`src/rtl/msdap_frame_sched.sv`:
```
// msdap_frame_sched: serial stereo deserialiser and left/right scheduler
// for the shared filter core.
//
// Ports:
//   Sclk, Reset_n (sync, active low)
//   Start  : level enable for capture
//   bit_en : one-cycle strobe qualifying Frame and in
//   Frame  : marks the MSB bit of a new frame
//   in     : serial bits, in[0] = left, in[1] = right
//   out_*  : valid/ready sample port, left word then right word
//   busy, overrun (sticky), frame_err (sticky), sleep
//
// Optional build macro: MSDAP_SLEEP_EN. When defined, a run of SLEEP_CNT
// all-zero pairs enters sleep and later zero pairs are not dispatched.
// When undefined, sleep is tied low.
module msdap_frame_sched #(
  parameter int DATA_W    = 16,
  parameter int SLEEP_CNT = 800
) (
  input  logic              Sclk,
  input  logic              Reset_n,
  input  logic              Start,
  input  logic              bit_en,
  input  logic              Frame,
  input  logic [1:0]        in,
  output logic [DATA_W-1:0] out_data,
  output logic              out_ch,
  output logic              out_valid,
  input  logic              out_ready,
  output logic              busy,
  output logic              overrun,
  output logic              frame_err,
  output logic              sleep
);

  localparam int CW = $clog2(DATA_W + 1);

  typedef enum logic [1:0] {
    C_IDLE,
    C_WAIT,
    C_SHIFT
  } cstate_t;

  typedef enum logic [1:0] {
    D_IDLE,
    D_LEFT,
    D_RIGHT
  } dstate_t;

  cstate_t r_cstate, w_cnext;
  dstate_t r_dstate, w_dnext;

  // Only DATA_W-1 bits are kept: the last bit is merged straight
  // into the holding register at completion.
  logic [DATA_W-2:0] r_sh_l, r_sh_r;
  logic [DATA_W-2:0] w_sh_l_nx, w_sh_r_nx;
  logic [CW-1:0]     r_bit_cnt, w_cnt_nx;
  logic [DATA_W-1:0] r_hold_l, r_hold_r;
  logic              r_pending;
  logic              r_overrun, r_frame_err;

  logic              w_done, w_ferr;
  logic [DATA_W-1:0] w_new_l, w_new_r;
  logic              w_r_done, w_accept, w_want, w_sup;

  assign w_new_l = {r_sh_l, in[0]};
  assign w_new_r = {r_sh_r, in[1]};

  always_comb begin
    w_cnext   = r_cstate;
    w_sh_l_nx = r_sh_l;
    w_sh_r_nx = r_sh_r;
    w_cnt_nx  = r_bit_cnt;
    w_done    = 1'b0;
    w_ferr    = 1'b0;
    if (!Start) begin
      w_cnext   = C_IDLE;
      w_cnt_nx  = '0;
      w_sh_l_nx = '0;
      w_sh_r_nx = '0;
    end else begin
      unique case (r_cstate)
        C_IDLE: w_cnext = C_WAIT;
        C_WAIT: begin
          if (bit_en && Frame) begin
            w_sh_l_nx = {{(DATA_W-2){1'b0}}, in[0]};
            w_sh_r_nx = {{(DATA_W-2){1'b0}}, in[1]};
            w_cnt_nx  = CW'(1);
            w_cnext   = C_SHIFT;
          end
        end
        C_SHIFT: begin
          if (bit_en) begin
            if (Frame) begin
              // Early frame: drop the partial word, restart on this bit.
              w_ferr    = 1'b1;
              w_sh_l_nx = {{(DATA_W-2){1'b0}}, in[0]};
              w_sh_r_nx = {{(DATA_W-2){1'b0}}, in[1]};
              w_cnt_nx  = CW'(1);
            end else if (r_bit_cnt == CW'(DATA_W - 1)) begin
              w_done   = 1'b1;
              w_cnt_nx = '0;
              w_cnext  = C_WAIT;
            end else begin
              w_sh_l_nx = {r_sh_l[DATA_W-3:0], in[0]};
              w_sh_r_nx = {r_sh_r[DATA_W-3:0], in[1]};
              w_cnt_nx  = r_bit_cnt + CW'(1);
            end
          end
        end
        default: w_cnext = C_IDLE;
      endcase
    end
  end

  always_comb begin
    w_dnext = r_dstate;
    unique case (r_dstate)
      D_IDLE:  if (r_pending) w_dnext = D_LEFT;
      D_LEFT:  if (out_ready) w_dnext = D_RIGHT;
      D_RIGHT: if (out_ready) w_dnext = D_IDLE;
      default: w_dnext = D_IDLE;
    endcase
  end

  // A pair finishing on the same edge as the final right transfer
  // may take the freed holding slot.
  assign w_r_done = (r_dstate == D_RIGHT) && out_ready;
  assign w_accept = !r_pending || w_r_done;
  assign w_want   = w_done && !w_sup;

  always_ff @(posedge Sclk) begin
    if (!Reset_n) begin
      r_cstate    <= C_IDLE;
      r_dstate    <= D_IDLE;
      r_sh_l      <= '0;
      r_sh_r      <= '0;
      r_bit_cnt   <= '0;
      r_hold_l    <= '0;
      r_hold_r    <= '0;
      r_pending   <= 1'b0;
      r_overrun   <= 1'b0;
      r_frame_err <= 1'b0;
    end else begin
      r_cstate  <= w_cnext;
      r_dstate  <= w_dnext;
      r_sh_l    <= w_sh_l_nx;
      r_sh_r    <= w_sh_r_nx;
      r_bit_cnt <= w_cnt_nx;
      if (w_want && w_accept) begin
        r_hold_l  <= w_new_l;
        r_hold_r  <= w_new_r;
        r_pending <= 1'b1;
      end else if (w_r_done) begin
        r_pending <= 1'b0;
      end
      if (w_want && !w_accept) r_overrun <= 1'b1;
      if (w_ferr) r_frame_err <= 1'b1;
    end
  end

`ifdef MSDAP_SLEEP_EN
  localparam int ZW = $clog2(SLEEP_CNT + 1);

  logic [ZW-1:0] r_zcnt;
  logic          r_sleep;
  logic          w_zero;

  assign w_zero = (w_new_l == '0) && (w_new_r == '0);
  assign w_sup  = r_sleep && w_zero;

  always_ff @(posedge Sclk) begin
    if (!Reset_n) begin
      r_zcnt  <= '0;
      r_sleep <= 1'b0;
    end else if (w_done && !w_zero) begin
      r_zcnt  <= '0;
      r_sleep <= 1'b0;
    end else begin
      if (w_done && r_zcnt != ZW'(SLEEP_CNT)) r_zcnt <= r_zcnt + ZW'(1);
      if (r_zcnt == ZW'(SLEEP_CNT)) r_sleep <= 1'b1;
    end
  end

  assign sleep = r_sleep;
`else
  logic w_unused_sleep_cnt;
  assign w_unused_sleep_cnt = (SLEEP_CNT != 0);
  assign w_sup = 1'b0;
  assign sleep = 1'b0;
`endif

  assign out_valid = (r_dstate != D_IDLE);
  assign out_ch    = (r_dstate == D_RIGHT);
  assign out_data  = (r_dstate == D_LEFT)  ? r_hold_l :
                     (r_dstate == D_RIGHT) ? r_hold_r : '0;
  assign busy      = (r_cstate == C_SHIFT) || r_pending;
  assign overrun   = r_overrun;
  assign frame_err = r_frame_err;

endmodule

```
`config.mk`:
```
export PLATFORM = asap7
export DESIGN_NAME = msdap_frame_sched
export DESIGN_NICKNAME = d
export VERILOG_FILES = /design/src/rtl/msdap_frame_sched.sv
export SDC_FILE = /design/constraint.sdc
export NUM_CORES = 1
export LEC_CHECK = 0
export ABC_AREA = 0
export BUFFER_PORTS_ARGS = -buffer_cell BUFx2_ASAP7_75t_R
export CAP_MARGIN = 20
export CORE_AREA = 1.5 1.5 10.3 12.3
export CORNER = WC
export DETAILED_ROUTE_END_ITERATION = 10
export DIE_AREA = 0 0 11.8 13.8
export GPL_ROUTABILITY_DRIVEN = 0
export GPL_TIMING_DRIVEN = 1
export PLACE_DENSITY = 0.86
export SLEW_MARGIN = 20
export SYNTH_ARGS = -nofsm -noshare
export SYNTH_HDL_FRONTEND = slang
export SYNTH_SLANG_ARGS = --single-unit
export TNS_END_PERCENT = 1
```
`constraint.sdc`:
```
# times in ps, capacitances in fF
create_clock -name Sclk -period 680 [get_ports Sclk]
set_clock_uncertainty 20 [all_clocks]
set_input_delay 136 -clock Sclk [delete_from_list [all_inputs] [get_ports Sclk]]
set_output_delay 136 -clock Sclk [all_outputs]
set_load 0.5 [all_outputs]
```
# [Word level (Yosys, flattened, before mapping)]
# Cells that the tools add are included.
[classes] reduce_logical=18 addsub=1 order_cmp=0 div=0 multipliers=0 n_bitwise=0 muxes=37 n_eq_ne=13 shift=0
[op_table] operator="15-bit 2-to-1 mux" n=8
[op_table] operator="15-bit one-hot mux with 2 select lines" n=2
[op_table] operator="16-bit 2-to-1 mux" n=2
[op_table] operator="5-bit 2-to-1 mux" n=4
[op_table] operator="2-bit 2-to-1 mux" n=7
[op_table] operator="2-bit inequality test, second input constant" n=6
[op_table] operator="2-bit one-hot mux with 3 select lines" n=2
[op_table] operator="1-bit 2-to-1 mux" n=11
[op_table] operator="5-bit one-hot mux with 2 select lines" n=1
[op_table] operator="4-bit AND reduction" n=2
[op_table] operator="3-bit AND reduction" n=2
[op_table] operator="2-bit nonzero test" n=3
[op_table] operator="5-bit by 1-bit adder with 5-bit output, second input constant" n=1
[op_table] operator="5-bit by 4-bit == test with 1-bit output, second input constant" n=1
[op_table] operator="2-bit by 1-bit == test with 1-bit output, second input constant" n=2
[op_table] operator="2-bit == test, second input constant" n=2
[op_table] operator="1-bit logical AND" n=4
[op_table] operator="2-bit zero test" n=2
[op_table] operator="3-bit inequality test, second input constant" n=1
[op_table] operator="1-bit zero test" n=2
[op_table] operator="1-bit logical OR" n=2
[op_table] operator="2-bit by 1-bit inequality test with 1-bit output, second input constant" n=1
[op_table] operator="2-bit AND reduction" n=1
[totals] ramBits=0 romBits=0 mem_count=0 reg_bits=74 in_bits=8 output_inout_bits=22 wordCells=79 latch_bits=0

# [Depth between registers and ports, before layout]
# Gate-level depths: netlist of run 1.
[logic_depth] depth_word=8 ltp_mapped=8 depth_no_buf=5

# [Worst setup path before layout of run 1]
# No wires, ideal clock.
[synth_timing] path_kind="input to register" start="input bit_en" end="register r_hold_l[10]" setup_time_ps=26.8 t_required_ps=633.2 t_arrival_ps=455.8 slack_ps=177.4 stages=8 cell_sequence="INVx1 > OR4x2 > OR3x1 > BUFx12f > BUFx12f > NAND2x1 > OA211x2 > BUFx6f"
[synth_via] elab_chain_cells=4
[synth_lines] element="from (decl)" line_no="23" text="input logic bit_en,"
[synth_lines] element="1-bit 2-to-1 mux" line_no="93" text="if (bit_en) begin"
[synth_lines] element="1-bit 2-to-1 mux" line_no="82" text="unique case (r_cstate)"
[synth_lines] element="1-bit 2-to-1 mux" line_no="76" text="if (!Start) begin"
[synth_lines] element="1-bit logical AND" line_no="150" text="if (w_want && w_accept) begin"
[synth_lines] element="to (signal assigned)" line_no="151" text="r_hold_l <= w_new_l;"
[synth_lines] element="to (decl)" line_no="58" text="logic [DATA_W-1:0] r_hold_l, r_hold_r;"
# No other way between the ends.
# A chain may end at the register's enable or synchronous reset.

# [Worst setup path in the final report of run 1]
[layout_timing] start="register r_dstate[1]" end="output out_data[8]"
[layout_via] elab_chain_cells=3
[layout_lines] element="from (decl)" line_no="51" text="dstate_t r_dstate, w_dnext;"
[layout_lines] element="from (signal assigned)" line_no="146" text="r_dstate <= w_dnext;"
[layout_lines] element="2-bit == test" line_no="196" text="(r_dstate == D_RIGHT) ? r_hold_r : '0;"
[layout_lines] element="16-bit 2-to-1 mux" line_no="196"
[layout_lines] element="16-bit 2-to-1 mux (*)" line_no="195" text="assign out_data = (r_dstate == D_LEFT) ? r_hold_l :"
[layout_lines] element="to (decl)" line_no="26" text="output logic [DATA_W-1:0] out_data,"
# Mark *: on every way between the ends. The rest lies on a longest branch, timed or not.

==> qor.txt, run 1 <==
========================================================================================
Critical path type                                                               reg2out
Aggregate global routing overflow                                                      0
Number of levels the H-tree was split into                                             3
Fraction of power spent switching nets                                             24.0%
DRT antenna net count                                                                  0
Clock share of power                                                               41.5%
Via count of the first global-routing pass                                          3056
DRT Wirelength                                                                    834 um
R2r startpoint                                                              r_bit_cnt[0]
Buffer cell driving the clock tree root                                     BUFx2_ASAP7_75t_R
Avg Synthesized Cell Area                                                     0.133 um^2
Ratio of total power to cell area                                           3500 nW/um^2
Post-Place Worst Slack                                                            118 ps
Max Freq                                                                        1.60 GHz
CP max stage cell                                                           DFFHQNx1_ASAP7_75t_R
Final Hold Vio Count                                                                   0
DRC errors left                                                                        0
Required time of the critical path                                                524 ps
Effective utilization at floorplan                                                 58.9%
Worst-case headroom to the max-slew limit                                          37.1%
Series of cell instances along the critical path                            INVx1 > NAND2x1 > BUFx2 > OAI22x1 > BUFx2
Cell repeated most along the worst path                                     BUFx2_ASAP7_75t_R
Power spent charging and discharging nets                                      0.0444 mW
Yosys warning count                                                                    1
Most used cells in the layout excluding fill and tap cells                  DFFHQNx1_ASAP7_75t_R (74), AND3x1_ASAP7_75t_R (61), INVx1_ASAP7_75t_R (46)
Post-Synthesis Net Count                                                             416
Cell depth of the worst hold path                                                      2
Detailed router's first-iteration violation count                                    124
Clock Sink Count                                                                      74
CTS Buffer Depth                                                                       2
Global-route wire length before repair                                           1.40 mm
Hold Path Origin                                                                   in[1]
Number of max-cap violations                                                           0
Share of post-route cells with drive strength above 1                              27.2%
Core Region                                                                    92.1 um^2
Largest net degree at the start of global routing                                     65
Number of buffers created by CTS                                                       9
Transition time at the pin with the least slew margin                             201 ps
Family of cells with the greatest summed delay on the critical path         buffers and inverters
Lkg Pwr                                                                           689 nW
First-pass DRT Iterations                                                              4
Number of max-slew violations in the final report                                      0
Die Area                                                                        163 um^2
Setup total negative slack                                                          0 ps
Register clock-pin slew on the reported worst setup and hold paths                 64 ps
Number of core rows                                                                   39
Reg2reg path depth                                                                     6
Final antenna diode count                                                              0
Total half-perimeter wirelength after legalization and detailed placement         536 um
Die Y-Extent                                                                     13.8 um
Startpoint types                                                               flip-flop
Number of I/O port buffers                                                            28
Endpoint with the worst hold slack                                           r_hold_r[0]
Count of different cell masters after synthesis                                       28
Clock tree from TritonCTS                                                          built
Area delta synth->final                                                           -2.42%
Final setup slack of the worst path                                              56.2 ps
Post-CTS Setup Bufs                                                                    0
Post-CTS resize count                                                                  0
Chip width                                                                       11.8 um
CTS hold repair buffers                                                                0
I/O pins                                                                              30
Flop-to-flop setup slack                                                          125 ps
CP arrival                                                                        468 ps
NumNets Final                                                                        397
Critical Path End Type                                                       output port
Cells after synthesis                                                                408
Count of final setup violators                                                         0
Crit path max fanout                                                                  17
Later-pin clock latency in the skew report                                        100 ps
Routed wire length per instance                                                  1.77 um
Tcrit/Tclk final                                                                   91.7%
Total number of vias                                                                3300
Setup repair after global routing missed its margin                                false
Internal Power                                                                  0.140 mW
Most common cell after layout, fill and taps aside                          DFFHQNx1_ASAP7_75t_R
Combinational group share of total power                                            3.6%
Outcome                                                                     finished, final reports clean
Fraction of the yosys area taken by sequential cells                               39.8%
Global-route usage over all layers                                                 6.43%
Power share of the sequential group                                                54.9%
Final critical path time including I/O delays and setup                           624 ps
Type of the most critical hold path                                               in2reg
DR vias/cell                                                                        6.99
Count of buffering cells on the critical path with inverters included                  3
Register bit total from synthesis                                                     74
RR Endpoint                                                                  r_hold_l[0]
Crit path largest cell delay                                                      120 ps
Max rail drop VDD                                                              0.00127 V
Area of the mapped netlist                                                     54.2 um^2
========================================================================================
-- how the worst max path moves through the flow --
| stage | start | end | slack (ps) | depth (start not counted) |
|---|---|---|---|---|
| after floorplan | bit_en | r_hold_l[10] | 177 | 8 |
| after global placement | bit_en | r_hold_l[4] | 122 | 7 |
| after detailed placement | bit_en | r_hold_l[11] | 118 | 7 |
| after CTS | r_dstate[1] | out_data[13] | 51 | 5 |
| after global routing | r_dstate[1] | out_data[13] | 31 | 5 |
| final | r_dstate[1] | out_data[8] | 56 | 5 |
-- per-layer routing --
layer	GRT usage (%)	wire (um)	vias to the layer above
M7	0	0	-
M3	12.9	418	164
M5	1.92	17	0
M2	14.7	326	1791
M1	-	-	1322
M6	0	0	0
M4	1.81	72	23
-- power groups by stage --
stage	Sequential (mW)	Clock, mW	Combinational [mW]
6_report	0.102	0.0768	0.00674
5_1_grt	0.102	0.0802	0.00712
4_1_cts	0.102	0.0769	0.00670
3_5_place_dp	0.106	0	0.00666
3_3_place_gp	0.106	0	0.00658
2_1_floorplan	0.106	0	0.00629
-- stage by stage --
stage               utilization [%]  area, um^2  cells  hold slack, ps  total power [mW]
detailed placement             55.3        50.9    456            83.4             0.113
global placement               55.3        50.9    456            82.1             0.112
CTS                            57.4        52.9    472            56.4             0.185
floorplan                         -        54.2    408            80.0             0.112
global route                   57.4        52.9    472            50.6             0.189
finish                         57.4        52.9    472            57.7             0.185
-- area by class of cell --
cell class	count	area, um^2
inverters	46	2.01
repair buffers	35	2.68
fillers	465	39.2
tie cells	1	0.0437
multi-input cells	222	22.3
well taps	78	2.27
clock inverters	5	0.481
clock buffers	11	1.53
flip-flops and latches	74	21.6
-- flip-flops by register name (all words and copies together) (netlist names) --
name,count
overrun,1
r_sh_l,15
r_cstate,2
r_bit_cnt,5
frame_err,1
r_dstate,2
r_sh_r,15
r_hold_r,16
r_hold_l,16
r_pending,1
-- cell usage after synthesis --
master | number | share of area, %
NAND2x1_ASAP7_75t_R | 38 | 6.1
OAI22x1_ASAP7_75t_R | 16 | 4.3
INVx1_ASAP7_75t_R | 46 | 3.7
BUFx6f_ASAP7_75t_R | 30 | 8.1
AO21x1_ASAP7_75t_R | 32 | 5.2
AO211x2_ASAP7_75t_R | 1 | 0.43
BUFx2_ASAP7_75t_R | 26 | 3.5
AND2x2_ASAP7_75t_R | 3 | 0.48
OA211x2_ASAP7_75t_R | 36 | 7.7
OR3x1_ASAP7_75t_R | 3 | 0.48
DFFHQNx1_ASAP7_75t_R | 74 | 40
OAI21x1_ASAP7_75t_R | 1 | 0.22
OA21x2_ASAP7_75t_R | 13 | 2.4
AND4x2_ASAP7_75t_R | 1 | 0.22
OA31x2_ASAP7_75t_R | 1 | 0.40
BUFx12f_ASAP7_75t_R | 7 | 3.4
TIELOx1_ASAP7_75t_R | 1 | 0.081
AND3x1_ASAP7_75t_R | 61 | 9.8
OR4x2_ASAP7_75t_R | 1 | 0.22
BUFx3_ASAP7_75t_R | 2 | 0.32
AO221x1_ASAP7_75t_R | 1 | 0.27
AOI21x1_ASAP7_75t_R | 2 | 0.43
AO32x1_ASAP7_75t_R | 1 | 0.22
AND5x1_ASAP7_75t_R | 3 | 0.65
OR4x1_ASAP7_75t_R | 2 | 0.38
AND4x1_ASAP7_75t_R | 1 | 0.19
NOR3x1_ASAP7_75t_R | 1 | 0.30
NOR2x1_ASAP7_75t_R | 4 | 0.65
-- logic make-up after synthesis --
logic type	count (synthesis)	share of synthesized area (%)
and+or+nand+nor	118	19.5
buffers and inverters	111	19.0
DFF	74	39.8
other	1	0.0807
AOI/OAI and AO/OA	104	21.6
Note: power is estimated with default switching activity, not from simulation.
==> run 2: changes to the inputs <==
Settings changed: CORE_AREA 1.5 1.5 10.3 12.3 to 1.5 1.5 10.2 12.1, CTS_BUF_LIST set to BUFx2_ASAP7_75t_R BUFx4_ASAP7_75t_R BUFx8_ASAP7_75t_R, DIE_AREA 0 0 11.8 13.8 to 0 0 11.7 13.6, PLACE_DENSITY 0.86 to 0.88.
==> run 2 against run 1 <==
Die area fell by 2.3%; cell area fell by 1.1%; critical path depth did not move; sequential share of layout area rose by 0.45 points; setup slack improved by 2.7 ps; total power fell by 9.9%; wire length fell by 3.2%; clock power fell by 24%; critical endpoint is now out_data[2]; cell count fell by 0.42%; hold slack improved by 7.8 ps.
==> qor.txt, run 2 (synthesis results as in run 1) <==
========================================================================================
Flop-to-flop setup slack                                                          128 ps
Routed wire length per instance                                                  1.72 um
Global-route wire length before repair                                           1.35 mm
Internal Power                                                                  0.127 mW
CP arrival                                                                        465 ps
Setup total negative slack                                                          0 ps
Share of post-route cells with drive strength above 1                              27.2%
Die Area                                                                        159 um^2
Number of levels the H-tree was split into                                             3
Die Y-Extent                                                                     13.6 um
NumNets Final                                                                        397
Tcrit/Tclk final                                                                   91.3%
First-pass DRT Iterations                                                              4
Register clock-pin slew on the reported worst setup and hold paths                 54 ps
Final antenna diode count                                                              0
Post-CTS resize count                                                                  0
Worst-case headroom to the max-slew limit                                          35.9%
Number of stages on the worst setup path                                               5
Count of buffering cells on the critical path with inverters included                  3
Overall power consumption                                                       0.167 mW
Crit path largest cell delay                                                      118 ps
Type of the most critical hold path                                               in2reg
Total number of vias                                                                3348
Hold Path Origin                                                                   in[0]
Fillcell total                                                                       422
Final critical path time including I/O delays and setup                           621 ps
Global-route usage over all layers                                                 6.32%
Endpoint with the worst hold slack                                           r_hold_l[0]
Number of max-slew violations in the final report                                      0
Power share of the sequential group                                                60.8%
CP max stage cell                                                           DFFHQNx1_ASAP7_75t_R
Clock Sink Count                                                                      74
CTS hold repair buffers                                                                0
Buffer cell driving the clock tree root                                     BUFx2_ASAP7_75t_R
Via count of the first global-routing pass                                          3113
Series of cell instances along the critical path                            INVx1 > NAND2x1 > BUFx2 > OAI22x1 > BUFx2
Clock share of power                                                               35.1%
Critical path type                                                               reg2out
Cell depth of the worst hold path                                                      2
Aggregate global routing overflow                                                      0
Largest net degree at the start of global routing                                     65
CTS Buffer Depth                                                                       2
Startpoint types                                                               flip-flop
Transition time at the pin with the least slew margin                             205 ps
I/O pins                                                                              30
Family of cells with the greatest summed delay on the critical path         buffers and inverters
Number of buffers created by CTS                                                       9
Total half-perimeter wirelength after legalization and detailed placement         521 um
Layout Utilization                                                                 59.0%
Reg2reg path depth                                                                     6
Most common cell after layout, fill and taps aside                          DFFHQNx1_ASAP7_75t_R
Detailed router's first-iteration violation count                                    114
Clock tree from TritonCTS                                                          built
Worst setup path startpoint                                                  r_dstate[1]
Number of max-cap violations                                                           0
Max Freq                                                                        1.61 GHz
Post-CTS Setup Bufs                                                                    0
Cell repeated most along the worst path                                     BUFx2_ASAP7_75t_R
Outcome                                                                     finished, final reports clean
R2r startpoint                                                              r_bit_cnt[0]
Number of I/O port buffers                                                            28
Later-pin clock latency in the skew report                                         97 ps
Setup repair after global routing missed its margin                                false
Max rail drop VDD                                                             0.000951 V
Ratio of total power to cell area                                           3190 nW/um^2
RR Endpoint                                                                  r_hold_l[1]
Count of final setup violators                                                         0
Critical Path End Type                                                       output port
Effective utilization at floorplan                                                 61.2%
DRT Wirelength                                                                    807 um
DR vias/cell                                                                        7.12
Chip width                                                                       11.7 um
Crit path max fanout                                                                  17
Fraction of power spent switching nets                                             23.7%
Final Hold Vio Count                                                                   0
Lkg Pwr                                                                           676 nW
Largest registers ranked by flip-flop count                                 r_hold_l (16), r_hold_r (16)
Core Region                                                                    88.6 um^2
Required time of the critical path                                                524 ps
DRC errors left                                                                        0
Area delta synth->final                                                           -3.50%
Most used cells in the layout excluding fill and tap cells                  DFFHQNx1_ASAP7_75t_R (74), AND3x1_ASAP7_75t_R (61), INVx1_ASAP7_75t_R (46)
Power spent charging and discharging nets                                      0.0396 mW
Combinational group share of total power                                            4.1%
DRT antenna net count                                                                  0
Number of core rows                                                                   38
========================================================================================
run 2: changes by cell type in the layout (fill, tap and decap cells not counted), sizes merged:
cell	change
INV	-1
BUF	+1
run 2: area by class of cell:
type	count	area (um^2)	share of cell area [%]
multi-input cells	222	22.3	42.6
flip-flops and latches	74	21.6	41.2
clock inverters	4	0.292	0.557
repair buffers	35	2.70	5.15
inverters	46	2.01	3.85
clock buffers	12	1.18	2.26
well taps	76	2.22	4.24
tie cells	1	0.0437	0.0836
run 2: metal layers:
layer,wire (um),part of all wire (%),vias to the layer above,global-route usage [%]
M1,-,-,1322,-
M4,83,10,21,1.79
M5,15,1.9,0,1.93
M2,291,36,1822,13.8
M7,0,0,-,0
M3,417,52,183,13.1
M6,0,0,0,0
run 2: how the worst max path moves through the flow:
stage | slack, ps | end
final | 59 | out_data[2]
after global routing | 36 | out_data[13]
after CTS | 57 | out_data[2]
after detailed placement | 111 | r_hold_r[10]
after global placement | 121 | r_hold_l[7]
after floorplan | 177 | r_hold_l[10]
run 2: per-stage QoR:
| step | hold slack [ps] | worst slack, ps | area [um^2] | std cells |
|---|---|---|---|---|
| after floorplan | 80.0 | 177 | 54.2 | 408 |
| after global placement | 82.3 | 121 | 50.9 | 454 |
| after detailed placement | 82.3 | 111 | 50.9 | 454 |
| after CTS | 63.7 | 57.3 | 52.3 | 470 |
| after global routing | 59.4 | 36.4 | 52.3 | 470 |
| final | 65.5 | 58.9 | 52.3 | 470 |
run 2: power by group through the flow:
stage	sequential [mW]	combinational (mW)	clock (mW)
5_1_grt	0.102	0.00709	0.0617
3_3_place_gp	0.106	0.00661	0
6_report	0.101	0.00677	0.0586
2_1_floorplan	0.106	0.00629	0
3_5_place_dp	0.106	0.00669	0
4_1_cts	0.101	0.00673	0.0587
